--- src/rtl/vga_pkg.sv ---
// vga_pkg: shared 640x480@60 raster timing constants, screen geometry,
// coordinate/colour types and the palette used by the screen renderers.
package vga_pkg;

  // Horizontal timing, in pixels
  localparam int unsigned VGA_H_ACTIVE = 640;
  localparam int unsigned VGA_H_FP     = 16;
  localparam int unsigned VGA_H_SYNC   = 96;
  localparam int unsigned VGA_H_BP     = 48;
  localparam int unsigned VGA_H_TOTAL  = VGA_H_ACTIVE + VGA_H_FP + VGA_H_SYNC + VGA_H_BP;

  // Vertical timing, in lines
  localparam int unsigned VGA_V_ACTIVE = 480;
  localparam int unsigned VGA_V_FP     = 10;
  localparam int unsigned VGA_V_SYNC   = 2;
  localparam int unsigned VGA_V_BP     = 33;
  localparam int unsigned VGA_V_TOTAL  = VGA_V_ACTIVE + VGA_V_FP + VGA_V_SYNC + VGA_V_BP;

  // 50 MHz system clock divided down to the 25 MHz pixel rate
  localparam int unsigned VGA_CLK_DIV     = 2;
  // Sync pulses are active-low in the standard 640x480 mode
  localparam bit          VGA_SYNC_ACTIVE = 1'b0;

  // Visible area as seen by the renderers
  localparam int unsigned SCREEN_W = VGA_H_ACTIVE;
  localparam int unsigned SCREEN_H = VGA_V_ACTIVE;

  // Coordinates are 10 bits; bounds carry one extra bit so that a
  // boundary equal to 1024 still compares correctly.
  localparam int unsigned COORD_W = 10;
  typedef logic [COORD_W-1:0] coord_t;
  typedef logic [COORD_W:0]   bound_t;

  // 12-bit RGB444 colour shared by all renderers
  typedef logic [11:0] color_t;
  localparam color_t COLOR_BG     = 12'h000;
  localparam color_t COLOR_FG     = 12'hFFF;
  localparam color_t COLOR_ACCENT = 12'h0AF;
  localparam color_t COLOR_WARN   = 12'hF80;
  localparam color_t COLOR_WIN    = 12'h0F0;
  localparam color_t COLOR_BORDER = 12'h444;

  // True when lo <= pos < hi
  function automatic logic inWindow(input bound_t pos, input bound_t lo, input bound_t hi);
    return (pos >= lo) && (pos < hi);
  endfunction

endpackage

--- src/rtl/mod_counter.sv ---
// mod_counter: modulo-MOD up-counter with enable, synchronous active-high
// reset, a wrap strobe on the enabled terminal count, and a look-ahead of
// the value the counter will hold after the next clock edge.
module mod_counter #(
  parameter int unsigned MOD   = 2,
  parameter int unsigned WIDTH = 1
) (
  input  logic             clk_i,
  input  logic             rst_i,
  input  logic             en_i,
  output logic [WIDTH-1:0] count_o,
  output logic [WIDTH-1:0] next_o,
  output logic             wrap_o
);

  localparam logic [WIDTH-1:0] LAST = WIDTH'(MOD - 1);

  if ((MOD < 1) || (MOD > (1 << WIDTH))) begin : gCheckMod
    $error("mod_counter: MOD does not fit in WIDTH bits");
  end

  logic [WIDTH-1:0] count_q;
  logic [WIDTH-1:0] count_d;

  // Next count: hold when disabled, otherwise increment and wrap at MOD-1
  always_comb begin
    count_d = count_q;
    if (en_i) begin
      count_d = (count_q == LAST) ? '0 : count_q + WIDTH'(1);
    end
  end

  // Count register with synchronous reset
  always_ff @(posedge clk_i) begin
    if (rst_i) begin
      count_q <= '0;
    end else begin
      count_q <= count_d;
    end
  end

  assign count_o = count_q;
  assign next_o  = rst_i ? '0 : count_d;
  assign wrap_o  = en_i && (count_q == LAST);

endmodule

--- src/rtl/vga_timing_gen.sv ---
// vga_timing_gen: VGA raster timing. A clock divider produces the pixel
// enable, which steps a horizontal counter, whose wrap steps a vertical
// counter. Sync and active flags are registered from the look-ahead counts
// so they line up with x/y on the same cycle.
module vga_timing_gen
  import vga_pkg::*;
#(
  parameter int unsigned H_ACTIVE    = VGA_H_ACTIVE,
  parameter int unsigned H_FP        = VGA_H_FP,
  parameter int unsigned H_SYNC      = VGA_H_SYNC,
  parameter int unsigned H_BP        = VGA_H_BP,
  parameter int unsigned V_ACTIVE    = VGA_V_ACTIVE,
  parameter int unsigned V_FP        = VGA_V_FP,
  parameter int unsigned V_SYNC      = VGA_V_SYNC,
  parameter int unsigned V_BP        = VGA_V_BP,
  parameter int unsigned CLK_DIV     = VGA_CLK_DIV,
  parameter bit          SYNC_ACTIVE = VGA_SYNC_ACTIVE
) (
  input  logic       clk,
  input  logic       rst,
  output logic [9:0] x,
  output logic [9:0] y,
  output logic       active,
  output logic       hsync,
  output logic       vsync,
  output logic       pix_en,
  output logic       line_start,
  output logic       frame_start
);

  localparam int unsigned H_TOTAL = H_ACTIVE + H_FP + H_SYNC + H_BP;
  localparam int unsigned V_TOTAL = V_ACTIVE + V_FP + V_SYNC + V_BP;
  localparam int unsigned DIV_W   = (CLK_DIV > 1) ? $clog2(CLK_DIV) : 1;

  localparam bound_t H_ACTIVE_B   = bound_t'(H_ACTIVE);
  localparam bound_t H_SYNC_BEG_B = bound_t'(H_ACTIVE + H_FP);
  localparam bound_t H_SYNC_END_B = bound_t'(H_ACTIVE + H_FP + H_SYNC);
  localparam bound_t V_ACTIVE_B   = bound_t'(V_ACTIVE);
  localparam bound_t V_SYNC_BEG_B = bound_t'(V_ACTIVE + V_FP);
  localparam bound_t V_SYNC_END_B = bound_t'(V_ACTIVE + V_FP + V_SYNC);

  if (H_TOTAL > 1024) begin : gCheckH
    $error("vga_timing_gen: H_TOTAL exceeds 1024");
  end
  if (V_TOTAL > 1024) begin : gCheckV
    $error("vga_timing_gen: V_TOTAL exceeds 1024");
  end
  if ((CLK_DIV < 1) || (CLK_DIV > 16)) begin : gCheckDiv
    $error("vga_timing_gen: CLK_DIV must be within 1..16");
  end

  logic [DIV_W-1:0] divCount;
  logic [DIV_W-1:0] divNext;
  logic             divWrap;
  coord_t           hCount;
  coord_t           hNext;
  logic             hWrap;
  coord_t           vCount;
  coord_t           vNext;
  logic             vWrap;
  logic             unusedBits;

  logic active_q, active_d;
  logic hsync_q,  hsync_d;
  logic vsync_q,  vsync_d;

  // Pixel-rate divider: free-running, its wrap marks the last clk of a pixel
  mod_counter #(.MOD(CLK_DIV), .WIDTH(DIV_W)) uDiv (
    .clk_i   (clk),
    .rst_i   (rst),
    .en_i    (1'b1),
    .count_o (divCount),
    .next_o  (divNext),
    .wrap_o  (divWrap)
  );

  assign pix_en = divWrap && !rst;

  // Horizontal position, stepped once per pixel
  mod_counter #(.MOD(H_TOTAL), .WIDTH(COORD_W)) uH (
    .clk_i   (clk),
    .rst_i   (rst),
    .en_i    (pix_en),
    .count_o (hCount),
    .next_o  (hNext),
    .wrap_o  (hWrap)
  );

  // Vertical position, stepped when a line ends
  mod_counter #(.MOD(V_TOTAL), .WIDTH(COORD_W)) uV (
    .clk_i   (clk),
    .rst_i   (rst),
    .en_i    (hWrap),
    .count_o (vCount),
    .next_o  (vNext),
    .wrap_o  (vWrap)
  );

  assign unusedBits = ^{divCount, divNext, vWrap};

  // Decode the position the counters are about to take, so the registered
  // flags change on the same edge as x/y
  always_comb begin
    active_d = 1'b1;
    hsync_d  = !SYNC_ACTIVE;
    vsync_d  = !SYNC_ACTIVE;
    active_d = inWindow(bound_t'(hNext), '0, H_ACTIVE_B) &&
               inWindow(bound_t'(vNext), '0, V_ACTIVE_B);
    if (inWindow(bound_t'(hNext), H_SYNC_BEG_B, H_SYNC_END_B)) begin
      hsync_d = SYNC_ACTIVE;
    end
    if (inWindow(bound_t'(vNext), V_SYNC_BEG_B, V_SYNC_END_B)) begin
      vsync_d = SYNC_ACTIVE;
    end
  end

  // Registered active/sync flags; reset drops any sync pulse in progress
  always_ff @(posedge clk) begin
    if (rst) begin
      active_q <= 1'b1;
      hsync_q  <= !SYNC_ACTIVE;
      vsync_q  <= !SYNC_ACTIVE;
    end else begin
      active_q <= active_d;
      hsync_q  <= hsync_d;
      vsync_q  <= vsync_d;
    end
  end

  assign x           = hCount;
  assign y           = vCount;
  assign active      = active_q;
  assign hsync       = hsync_q;
  assign vsync       = vsync_q;
  assign line_start  = pix_en && (hCount == '0);
  assign frame_start = line_start && (vCount == '0);

endmodule
--- config.mk ---
export PLATFORM = ihp-sg13g2
export DESIGN_NAME = vga_timing_gen
export DESIGN_NICKNAME = d
export VERILOG_FILES = /design/src/rtl/vga_pkg.sv /design/src/rtl/mod_counter.sv /design/src/rtl/vga_timing_gen.sv
export SDC_FILE = /design/constraint.sdc
export NUM_CORES = 1
export LEC_CHECK = 0
export ABC_AREA = 1
export BUFFER_PORTS_ARGS = -buffer_cell sg13g2_buf_2
export CAP_MARGIN = 20
export CORE_ASPECT_RATIO = 1.25
export CORE_MARGIN = 20
export CORE_UTILIZATION = 35
export CTS_BUF_LIST = sg13g2_buf_8
export DETAILED_ROUTE_END_ITERATION = 16
export MAX_ROUTING_LAYER = Metal4
export PLACE_DENSITY = 0.63
export SETUP_SLACK_MARGIN = 0.5
export SYNTH_ARGS = -nofsm -noshare
export SYNTH_HDL_FRONTEND = slang
export SYNTH_SLANG_ARGS = --single-unit
--- constraint.sdc ---
create_clock -name clk -period 4.2 [get_ports clk]
set_clock_uncertainty 0.05 [all_clocks]
set_input_delay 0.63 -clock clk [delete_from_list [all_inputs] [get_ports clk]]
set_output_delay 0.63 -clock clk [all_outputs]
set_load 0.01 [all_outputs]
==> results of run 1 <==
where the power goes:
part	total (W)	switching (W)	internal [W]
registers	0.000309	0.00000146	0.000308
clock network	0.000140	0.0000522	0.0000877
logic	0.0000121	0.00000807	0.00000400
through the flow:
stage               setup slack [ps]  total power [W]
global placement                1940         0.000323
global route                    1830         0.000476
CTS                             2060         0.000465
floorplan                       2270         0.000319
finish                          2020         0.000461
detailed placement              1900         0.000324
final cells by class:
type | count | share of cell area (%)
Timing Repair Buffer | 28 | 9.24
Sequential cell | 24 | 43.1
Clock buffer | 5 | 4.32
Tie cell | 24 | 6.38
Multi-Input combinational cell | 95 | 31.6
Inverter | 25 | 5.45
state kept, by name (all words and copies together), names as in the netlist:
signal	cells
uH.count_o	10
uV.count_o	10
vsync	1
uDiv.count_o	1
active	1
hsync	1
Yosys cell counts, drive strengths merged:
library cell and number:
nand3b 2, tiehi 1, a21oi 5, nor4 3
xnor2 1, nand2 21, nand2b 1, or2 1
nand4 2, a21o 1, inv 25, buf 1
and2 1, nand3 5, dfrbpq 24, o21ai 5
nor2b 5, nor2 21, and4 2, nor3 19
final timing paths:
path	startpoint	end	slack (ps)	cells past startpoint
hold reg to reg	uDiv.count_o$_SDFF_PP0_	uDiv.count_o$_SDFF_PP0_	260	1
setup reg to reg	uH.count_o[1]$_DFF_P_	vsync$_SDFF_PP1_	2370	11
setup / recovery	rst	vsync$_SDFF_PP1_	2020	13
hold / removal	uDiv.count_o$_SDFF_PP0_	uDiv.count_o$_SDFF_PP0_	260	1
layout by cell type, fill, tap and decap left out, drive strengths merged:
master | netlist | layout
buf | 1 | 33
inv | 25 | 25
dfrbpq | 24 | 24
tiehi | 1 | 24
nor2 | 21 | 21
nand2 | 21 | 21
nor3 | 19 | 19
nand3 | 5 | 5
a21oi | 5 | 5
o21ai | 5 | 5
nor2b | 5 | 5
nor4 | 3 | 3
nand3b | 2 | 2
nand4 | 2 | 2
and4 | 2 | 2
xnor2 | 1 | 1
and2 | 1 | 1
or2 | 1 | 1
a21o | 1 | 1
nand2b | 1 | 1
cells by family after synthesis:
| group | after synthesis | share of synthesized area (%) |
|---|---|---|
| buffers and inverters | 26 | 7.09 |
| AND/OR/NAND/NOR | 83 | 33.8 |
| other | 1 | 0.330 |
| flip-flops | 24 | 53.4 |
| XOR/XNOR | 1 | 0.660 |
| AO/OA/AOI/OAI | 11 | 4.70 |
worst max-delay path: stages:
cell and delay, ps:
sg13g2_buf_2 100, sg13g2_inv_8 40, sg13g2_nand2_2 60, sg13g2_nor2_2 70, sg13g2_nand3_1 200, sg13g2_nor3_2 190
sg13g2_nand4_1 260, sg13g2_nor3_2 170, sg13g2_nand3_1 130, sg13g2_nand2_1 70, sg13g2_nand2_2 50, sg13g2_nor3_1 110
sg13g2_nand2b_1 70
metal layers:
metal | GRT usage (%) | share of wire (%) | wire (um) | up-vias
Metal5 | - | 0 | 0 | -
Metal4 | 0 | 2.5 | 101 | 0
Metal3 | 6.47 | 43 | 1730 | 18
Metal2 | 11.3 | 55 | 2230 | 476
Metal1 | - | - | - | 578
==> impl_metrics.ini, run 1 <==
[clock_network]
clkSinkCount = 24
root_buffer = sg13g2_buf_8
cts-htree-levels = 2
cts_repair_resize_count = 0
post-cts-setup-buffer-count = 0
clk-insertion-delay-late_ps = 140
tritoncts = done
cts_max_path_buffers = 2
tritoncts.num_buffers = 5
post_cts_hold_buffer_count = 0
path_clk_slew_ps = 30

[global_route]
largest_net_degree_at_the_start_of_global_routing = 9
grt_pass1_vias = 1057
antenna_found_initial = 0
grt_usage_pct = 5.97
gr-total-overflow = 0
wire_length_of_the_first_global_routing_pass_mm = 6.47

[drt]
drt-wirelength-per-cell_um = 20.2
num_vias = 1072
antenna_left = 0
drt_initial_violations = 61
drc = 0
viasPerCell = 5.33
drt_pass1_iterations = 4
detail_route.wirelength_mm = 4.06

[finish]
proportion_of_layout_cells_with_a_drive_suffix_above_1_pct = 20.4
final-instance-count-excl-fill = 201
final_design_area_no_fill_sq_mm = 0.00273
ff_latch_area_sq_mm = 0.00118
antenna-diode-count = 0
post-route-util_pct = 46.5
fillers = 378
combined_area_of_the_multi_input_logic_cells_sq_um = 862
design.final.nets = 205
syn_to_final_growth_pct = 24.1

[floorplan]
placeableCoreArea_sq_mm = 0.00587
die-height_um = 129
placement_rows = 22
well_tap_count = 0
ioPinCount = 28
floorplan.initialDensity_pct = 37.5
die_footprint_sq_mm = 0.0143
chipWidth_um = 111

[place]
placement.io_buffers = 27
dpl-instance-area_sq_mm = 0.00261
gp_congestion = 0.621
dp_hpwl_mm = 3.39
post-place-cells = 196

[job]
maxCapViolations = 0

[sta]
worst-slew-pin-transition_ps = 286
layout_worst_path_cycle_share_pct = 52.0
final.setup.tns_ps = 0
finalSetupViolCount = 0
timing.final.max_slew_violations = 0
drv_fanout = 0
final.min_clock_period_ps = 2180
max_freq_ghz = 0.458
grt_setup_unrepaired = no
hold_viol_final = 0
final.hold.worst_slack_ps = 257
slew-limit-headroom_pct = 88.6

[synth]
ys.warnings.count = 1
synth.top_cells.by_area = sg13g2_dfrbpq_1 (53%), sg13g2_nor2_1 (6.6%), sg13g2_nor3_1 (6.6%)
netlist.top_cell.by_area = sg13g2_dfrbpq_1
ys_seq_elements = 24
synthesis.area_sq_mm = 0.00220
synth_seq_area_share_pct = 53.4
syn_inst = 146
yosysUniqueCellTypes = 25
synth_top_area_share_pct = 53.4
post_synth.cell_area_avg_sq_um = 15.1

[setup_path]
setup.worst_path.class = in -> reg
endpoint_kind = register
critPathRequiredTime_ps = 4170
timing.critical_path.fanout_max = 6
crit_path_start_kind = input port
arrival_ps = 2160

[power_and_ir_drop]
power.density_mw_per_mm2 = 169
static-leakage-power_nw = 202
peak_supply_drop_v = 0.00121

[outcome]
status = finished clean

[min_path]
hold_path.class = reg -> reg
Power figures use the tool's default switching activity.
==> run 2, diff against run 1 <==
Settings changed: PLACE_DENSITY 0.63 to 0.65.
Clock period 4.2 ns to 1.8 ns, I/O delays scaled along.
==> impl_metrics.ini, run 2 (synthesized netlist as in run 1, its figures left out) <==
[sta]
final.min_clock_period_ps = 1520
timing.final.max_slew_violations = 0
grt_setup_unrepaired = yes
final.setup.tns_ps = 0
worst-slew-pin-transition_ps = 205
drv_fanout = 0
timing.final.ws_setup_ps = 276
finalSetupViolCount = 0
hold_viol_final = 0
max_freq_ghz = 0.656
slew-limit-headroom_pct = 91.8
layout_worst_path_cycle_share_pct = 84.7

[clock_network]
clk-insertion-delay-late_ps = 140
cts-htree-levels = 2
clkSinkCount = 24
path_clk_slew_ps = 30
tritoncts = done
tritoncts.num_buffers = 5
root_buffer = sg13g2_buf_8
cts_max_path_buffers = 2

[setup_path]
endpoint_kind = register
cp_common_cell = sg13g2_nand2_2
crit_slowest_cell = sg13g2_nand4_1
setup.worst_path.class = in -> reg
timing.critical_path.fanout_max = 3
cpPeakStageDelay_ps = 170
worstPathCellList = buf_16 > inv_16 > nand2_2 > nor2_2 > nand3_1 > nor3_2 > nand4_1 > nor3_2 > buf_2 > nand2_2 > nand2_1 > nor2b_2 > nand2_2 > nand2b_1
worstReg2RegEnd = vsync$_SDFF_PP1_
timing.reg2reg.setup_slack_ps = 290
critPathRequiredTime_ps = 1770
worst-r2r-cell-count = 12
arrival_ps = 1500
crit_path_start_kind = input port
crit-reg2reg-launch = uDiv.count_o$_SDFF_PP0_

[min_path]
hold_path_end = uH.count_o[3]$_DFF_P_
hold_path.class = reg -> reg
holdPathStages = 2
min-delay-start = uH.count_o[3]$_DFF_P_

[floorplan]
placeableCoreArea_sq_mm = 0.00587
floorplan.initialDensity_pct = 37.5
well_tap_count = 0
ioPinCount = 28
chipWidth_um = 111
placement_rows = 22
die_footprint_sq_mm = 0.0143
die-height_um = 129

[finish]
final-instance-count-excl-fill = 229
syn_to_final_growth_pct = 40.4
design.final.nets = 233
mostFrequentLayoutCell = sg13g2_buf_2
fillers = 349
proportion_of_layout_cells_with_a_drive_suffix_above_1_pct = 30.6
ff_latch_area_sq_mm = 0.00119
combined_area_of_the_multi_input_logic_cells_sq_um = 938
layout.cells.most_common_list = sg13g2_buf_2 (32), sg13g2_tiehi (24), sg13g2_buf_1 (23)
antenna-diode-count = 0
final_design_area_no_fill_sq_mm = 0.00309

[job]
maxCapViolations = 0

[global_route]
grtUsagemetal3_pct = 7.00
gr-total-overflow = 0
grt_usage_pct = 6.51
grtUsagemetal2_pct = 12.3
antenna_found_initial = 0
grt_pass1_vias = 1138
busiest_layer = Metal2
largest_net_degree_at_the_start_of_global_routing = 8
metal4_capacity_usage_during_global_routing_pct = 0
wire_length_of_the_first_global_routing_pass_mm = 7.06

[power_and_ir_drop]
power.density_mw_per_mm2 = 354
peak_supply_drop_v = 0.00533
seq_power_share_pct = 66.0
switching_share_pct = 13.8
p_int_w = 0.000941
pwr-share-clk_pct = 30.2
share_comb_of_total_power_pct = 3.8
power.switching_w = 0.000151
report.power.total_w = 0.00109
static-leakage-power_nw = 187

[place]
placement.io_buffers = 27
dpl-instance-area_sq_mm = 0.00267
post-place-cells = 201
dp_hpwl_mm = 3.41
gp_congestion = 0.613
place_ws_ps = 56.9

[drt]
drc = 0
antenna_left = 0
num_vias = 1180
viasPerCell = 5.15
metal4_length_um = 134
drt_initial_violations = 51
routedLengthmetal2_mm = 2.49
detail_route.wirelength_mm = 4.63
metal3_routed_length_mm = 2.01
drt-wirelength-per-cell_um = 20.2
drt_pass1_iterations = 4

[outcome]
status = finished clean
run 2: changes by cell type in the layout (fill, tap and decap cells not counted), moves of 4 or more:
| cell | before | now |
|---|---|---|
| sg13g2_nor3_1 | 16 | 11 |
| sg13g2_nor2_1 | 20 | 16 |
| sg13g2_dfrbpq_2 | 0 | 6 |
| sg13g2_nor3_2 | 3 | 8 |
| sg13g2_dfrbpq_1 | 24 | 18 |
| sg13g2_buf_1 | 1 | 23 |
| sg13g2_nor2_2 | 1 | 5 |
| sg13g2_buf_2 | 27 | 32 |
run 2: stage by stage:
stage               utilization [%]  hold WS (ps)
floorplan                         -           223
global placement               45.4           250
detailed placement             45.4           244
CTS                            51.0           288
global route                   52.7           327
finish                         52.7           293
run 2: worst max path at each step:
stage | startpoint | end | slack (ps) | depth (start not counted)
3_3_place_gp | rst | hsync$_SDFF_PP1_ | 80 | 13
3_5_place_dp | rst | active$_SDFF_PP1_ | 60 | 15
5_1_grt | uH.count_o[0]$_DFF_P_ | vsync$_SDFF_PP1_ | 180 | 11
6_report | rst | vsync$_SDFF_PP1_ | 280 | 14
4_1_cts | rst | vsync$_SDFF_PP1_ | 290 | 15
2_1_floorplan | rst | vsync$_SDFF_PP1_ | 230 | 12
run 2: worst max-delay path: cells and delay by family:
family        cells  cell delay, ps
simple gates     11            1040
buf+inv           3             200
run 2: routing by layer:
metal	part of all wire, %	vias to the layer above
Metal1	-	633
Metal4	2.9	0
Metal3	43	26
Metal5	0	-
Metal2	54	521
run 2: area by class of cell:
class / count / share of cell area, %
clock buffers: 5 / 3.82
inverters: 25 / 5.52
repair buffers: 56 / 16.3
multi-input cells: 95 / 30.4
flip-flops and latches: 24 / 38.4
tie cells: 24 / 5.64
run 2: what timing repair did:
| item | 4_1_cts | 5_1_grt |
|---|---|---|
| hold buffers | 0 | 0 |
| resized for setup | 21 | 10 |
| pin swaps | 7 | 9 |
| setup endpoints to repair | 14 | 13 |
| setup buffers | 16 | 7 |
run 2: power by group through the flow:
stage	sequential, W	combinational [W]	clock (W)
6_report	0.000722	0.0000410	0.000330
5_1_grt	0.000721	0.0000457	0.000359
4_1_cts	0.000721	0.0000379	0.000339
3_5_place_dp	0.000727	0.0000296	0
3_3_place_gp	0.000727	0.0000294	0
2_1_floorplan	0.000727	0.0000175	0
==> run 3, diff against run 2 <==
Settings changed: ABC_AREA 1 to 0, PLACE_DENSITY 0.65 to 0.62.
Clock period 1.8 ns to 1.5 ns, I/O delays scaled along.
==> impl_metrics.ini, run 3 <==
[outcome]
status = finished clean

[synth]
synth.top_cells.by_count = sg13g2_dfrbpq_1 (24), sg13g2_nor2_1 (22), sg13g2_nor3_1 (12), sg13g2_xnor2_1 (12), sg13g2_nor4_1 (9)
synth.top_cells.by_area = sg13g2_dfrbpq_1 (49%), sg13g2_xnor2_1 (7.2%), sg13g2_nor2_1 (6.6%)
synth_seq_area_share_pct = 48.8
syn_inst = 145
ys_seq_elements = 24
yosysUniqueCellTypes = 29
post-synth-top-count-cell = sg13g2_dfrbpq_1
post_synth.cell_area_avg_sq_um = 16.6
ys.warnings.count = 1
netlist.top_cell.by_area = sg13g2_dfrbpq_1
synthesis.area_sq_mm = 0.00241
synthFlopType = sg13g2_dfrbpq_1
synth_top_area_share_pct = 48.8

[floorplan]
well_tap_count = 0
floorplan.initialDensity_pct = 37.5
ioPinCount = 28
placeableCoreArea_sq_mm = 0.00643
die-height_um = 133
chipWidth_um = 114
placement_rows = 23
die_footprint_sq_mm = 0.0152

[global_route]
gr-total-overflow = 0
grt_pass1_vias = 1237
largest_net_degree_at_the_start_of_global_routing = 9
grt_usage_pct = 6.43
antenna_found_initial = 0
wire_length_of_the_first_global_routing_pass_mm = 7.62

[place]
dp_hpwl_mm = 3.54
placement.io_buffers = 27
gp_congestion = 0.624

[finish]
design.final.nets = 238
layout.cells.most_common_list = sg13g2_buf_2 (34), sg13g2_buf_1 (27), sg13g2_tiehi (24)
proportion_of_layout_cells_with_a_drive_suffix_above_1_pct = 34.6
post-route-util_pct = 53.4
syn_to_final_growth_pct = 42.2
mostFrequentLayoutCell = sg13g2_buf_2
antenna-diode-count = 0

[drt]
metal4_length_um = 333
drc = 0
drt_pass1_iterations = 4
drt-wirelength-per-cell_um = 22.1
drt_initial_violations = 71
routedLengthmetal2_mm = 2.86
antenna_left = 0
num_vias = 1283
detail_route.wirelength_mm = 5.23
metal3_routed_length_mm = 2.04
viasPerCell = 5.41

[power_and_ir_drop]
power.density_mw_per_mm2 = 387
peak_supply_drop_v = 0.00508
static-leakage-power_nw = 205

[clock_network]
cts_max_path_buffers = 2
clkSinkCount = 24
path_clk_slew_ps = 30
clk-insertion-delay-late_ps = 140
cts-htree-levels = 2
root_buffer = sg13g2_buf_8
tritoncts.num_buffers = 5
tritoncts = done

[sta]
slew-limit-headroom_pct = 92.6
timing.final.max_slew_violations = 0
max_freq_ghz = 0.800
worst-slew-pin-transition_ps = 186
final.setup.tns_ps = 0
grt_setup_unrepaired = yes
drv_fanout = 0
layout_worst_path_cycle_share_pct = 83.3
finalSetupViolCount = 0
hold_viol_final = 0
final.min_clock_period_ps = 1250

[setup_path]
worstPathCellList = nand4_1 > buf_2 > buf_1 > nor4_2 > buf_2 > a221oi_1 > a21o_1 > nor3_2
crit_path_start_kind = register
setup.worst_path.class = reg -> reg
endpoint_kind = register
cp_common_cell = sg13g2_buf_2
critPathRequiredTime_ps = 1460
cpPeakStageDelay_ps = 190
arrival_ps = 1210
timing.critical_path.fanout_max = 6
crit_slowest_cell = sg13g2_dfrbpq_2

[job]
maxCapViolations = 0

[min_path]
hold_path.class = in -> reg
run 3: cells by family after synthesis:
group	count (synthesis)	share of synthesized area, %
buffers and inverters	13	4.29
AO/OA/AOI/OAI	7	3.01
other	1	0.301
XOR/XNOR	17	10.2
multiplexers	2	1.50
AND/OR/NAND/NOR	81	31.9
flip-flops	24	48.8
run 3: area by class of cell:
type,count,area (sq um)
tie cells,24,174
fillers,368,3000
clock inverters,3,16.3
clock buffers,5,118
repair buffers,67,619
flip-flops and latches,24,1200
multi-input cells,107,1260
inverters,7,38.1
run 3: worst max-delay path: cells and delay by family, from the launching register on:
family,cells,cell delay [ps]
and+or+nand+nor,3,280
AOI/OAI and AO/OA,2,250
DFF,1,190
buffers and inverters,3,340
run 3: repair_timing:
item / CTS / global route
setup buffers: 25 / 6
hold buffers: 0 / 0
pin swaps: 15 / 10
setup endpoints to repair: 20 / 21
gates resized for setup: 23 / 7
cloned: 0 / 0
run 3: per-stage QoR:
stage          cell area, sq um  hold WS [ps]  worst slack, ps  std cells  total power, W
2_1_floorplan              2690           211              296        168        0.000905
4_1_cts                    3350           210              277        231         0.00134
6_report                   3430           214              250        237         0.00133
3_3_place_gp               2900           219              188        198        0.000915
5_1_grt                    3430           217              186        237         0.00137
3_5_place_dp               2900           238              149        198        0.000916
run 3: final timing paths:
| kind | slack [ps] | from | endpoint | depth (start not counted) |
|---|---|---|---|---|
| setup / recovery | 250 | uDiv.count_o$_SDFF_PP0_ | active$_SDFF_PP1_ | 8 |
| hold / removal | 210 | rst | uH.count_o[3]$_DFF_P_ | 2 |
| setup reg to reg | 250 | uDiv.count_o$_SDFF_PP0_ | active$_SDFF_PP1_ | 8 |
| hold reg to reg | 300 | uV.count_o[4]$_DFF_P_ | uV.count_o[4]$_DFF_P_ | 2 |
run 3: where the power goes:
part | switching, W | internal (W)
Sequential | 0.00000287 | 0.000866
Combinational | 0.0000288 | 0.0000204
Clock | 0.000158 | 0.000252
Total | 0.000189 | 0.00114
run 3: per-layer routing:
| metal | vias to the layer above | part of all wire, % | GRT usage [%] |
|---|---|---|---|
| Metal5 | - | 0 | - |
| Metal4 | 0 | 6.4 | 0.311 |
| Metal3 | 41 | 39 | 7.00 |
| Metal2 | 561 | 55 | 11.8 |
| Metal1 | 681 | - | - |
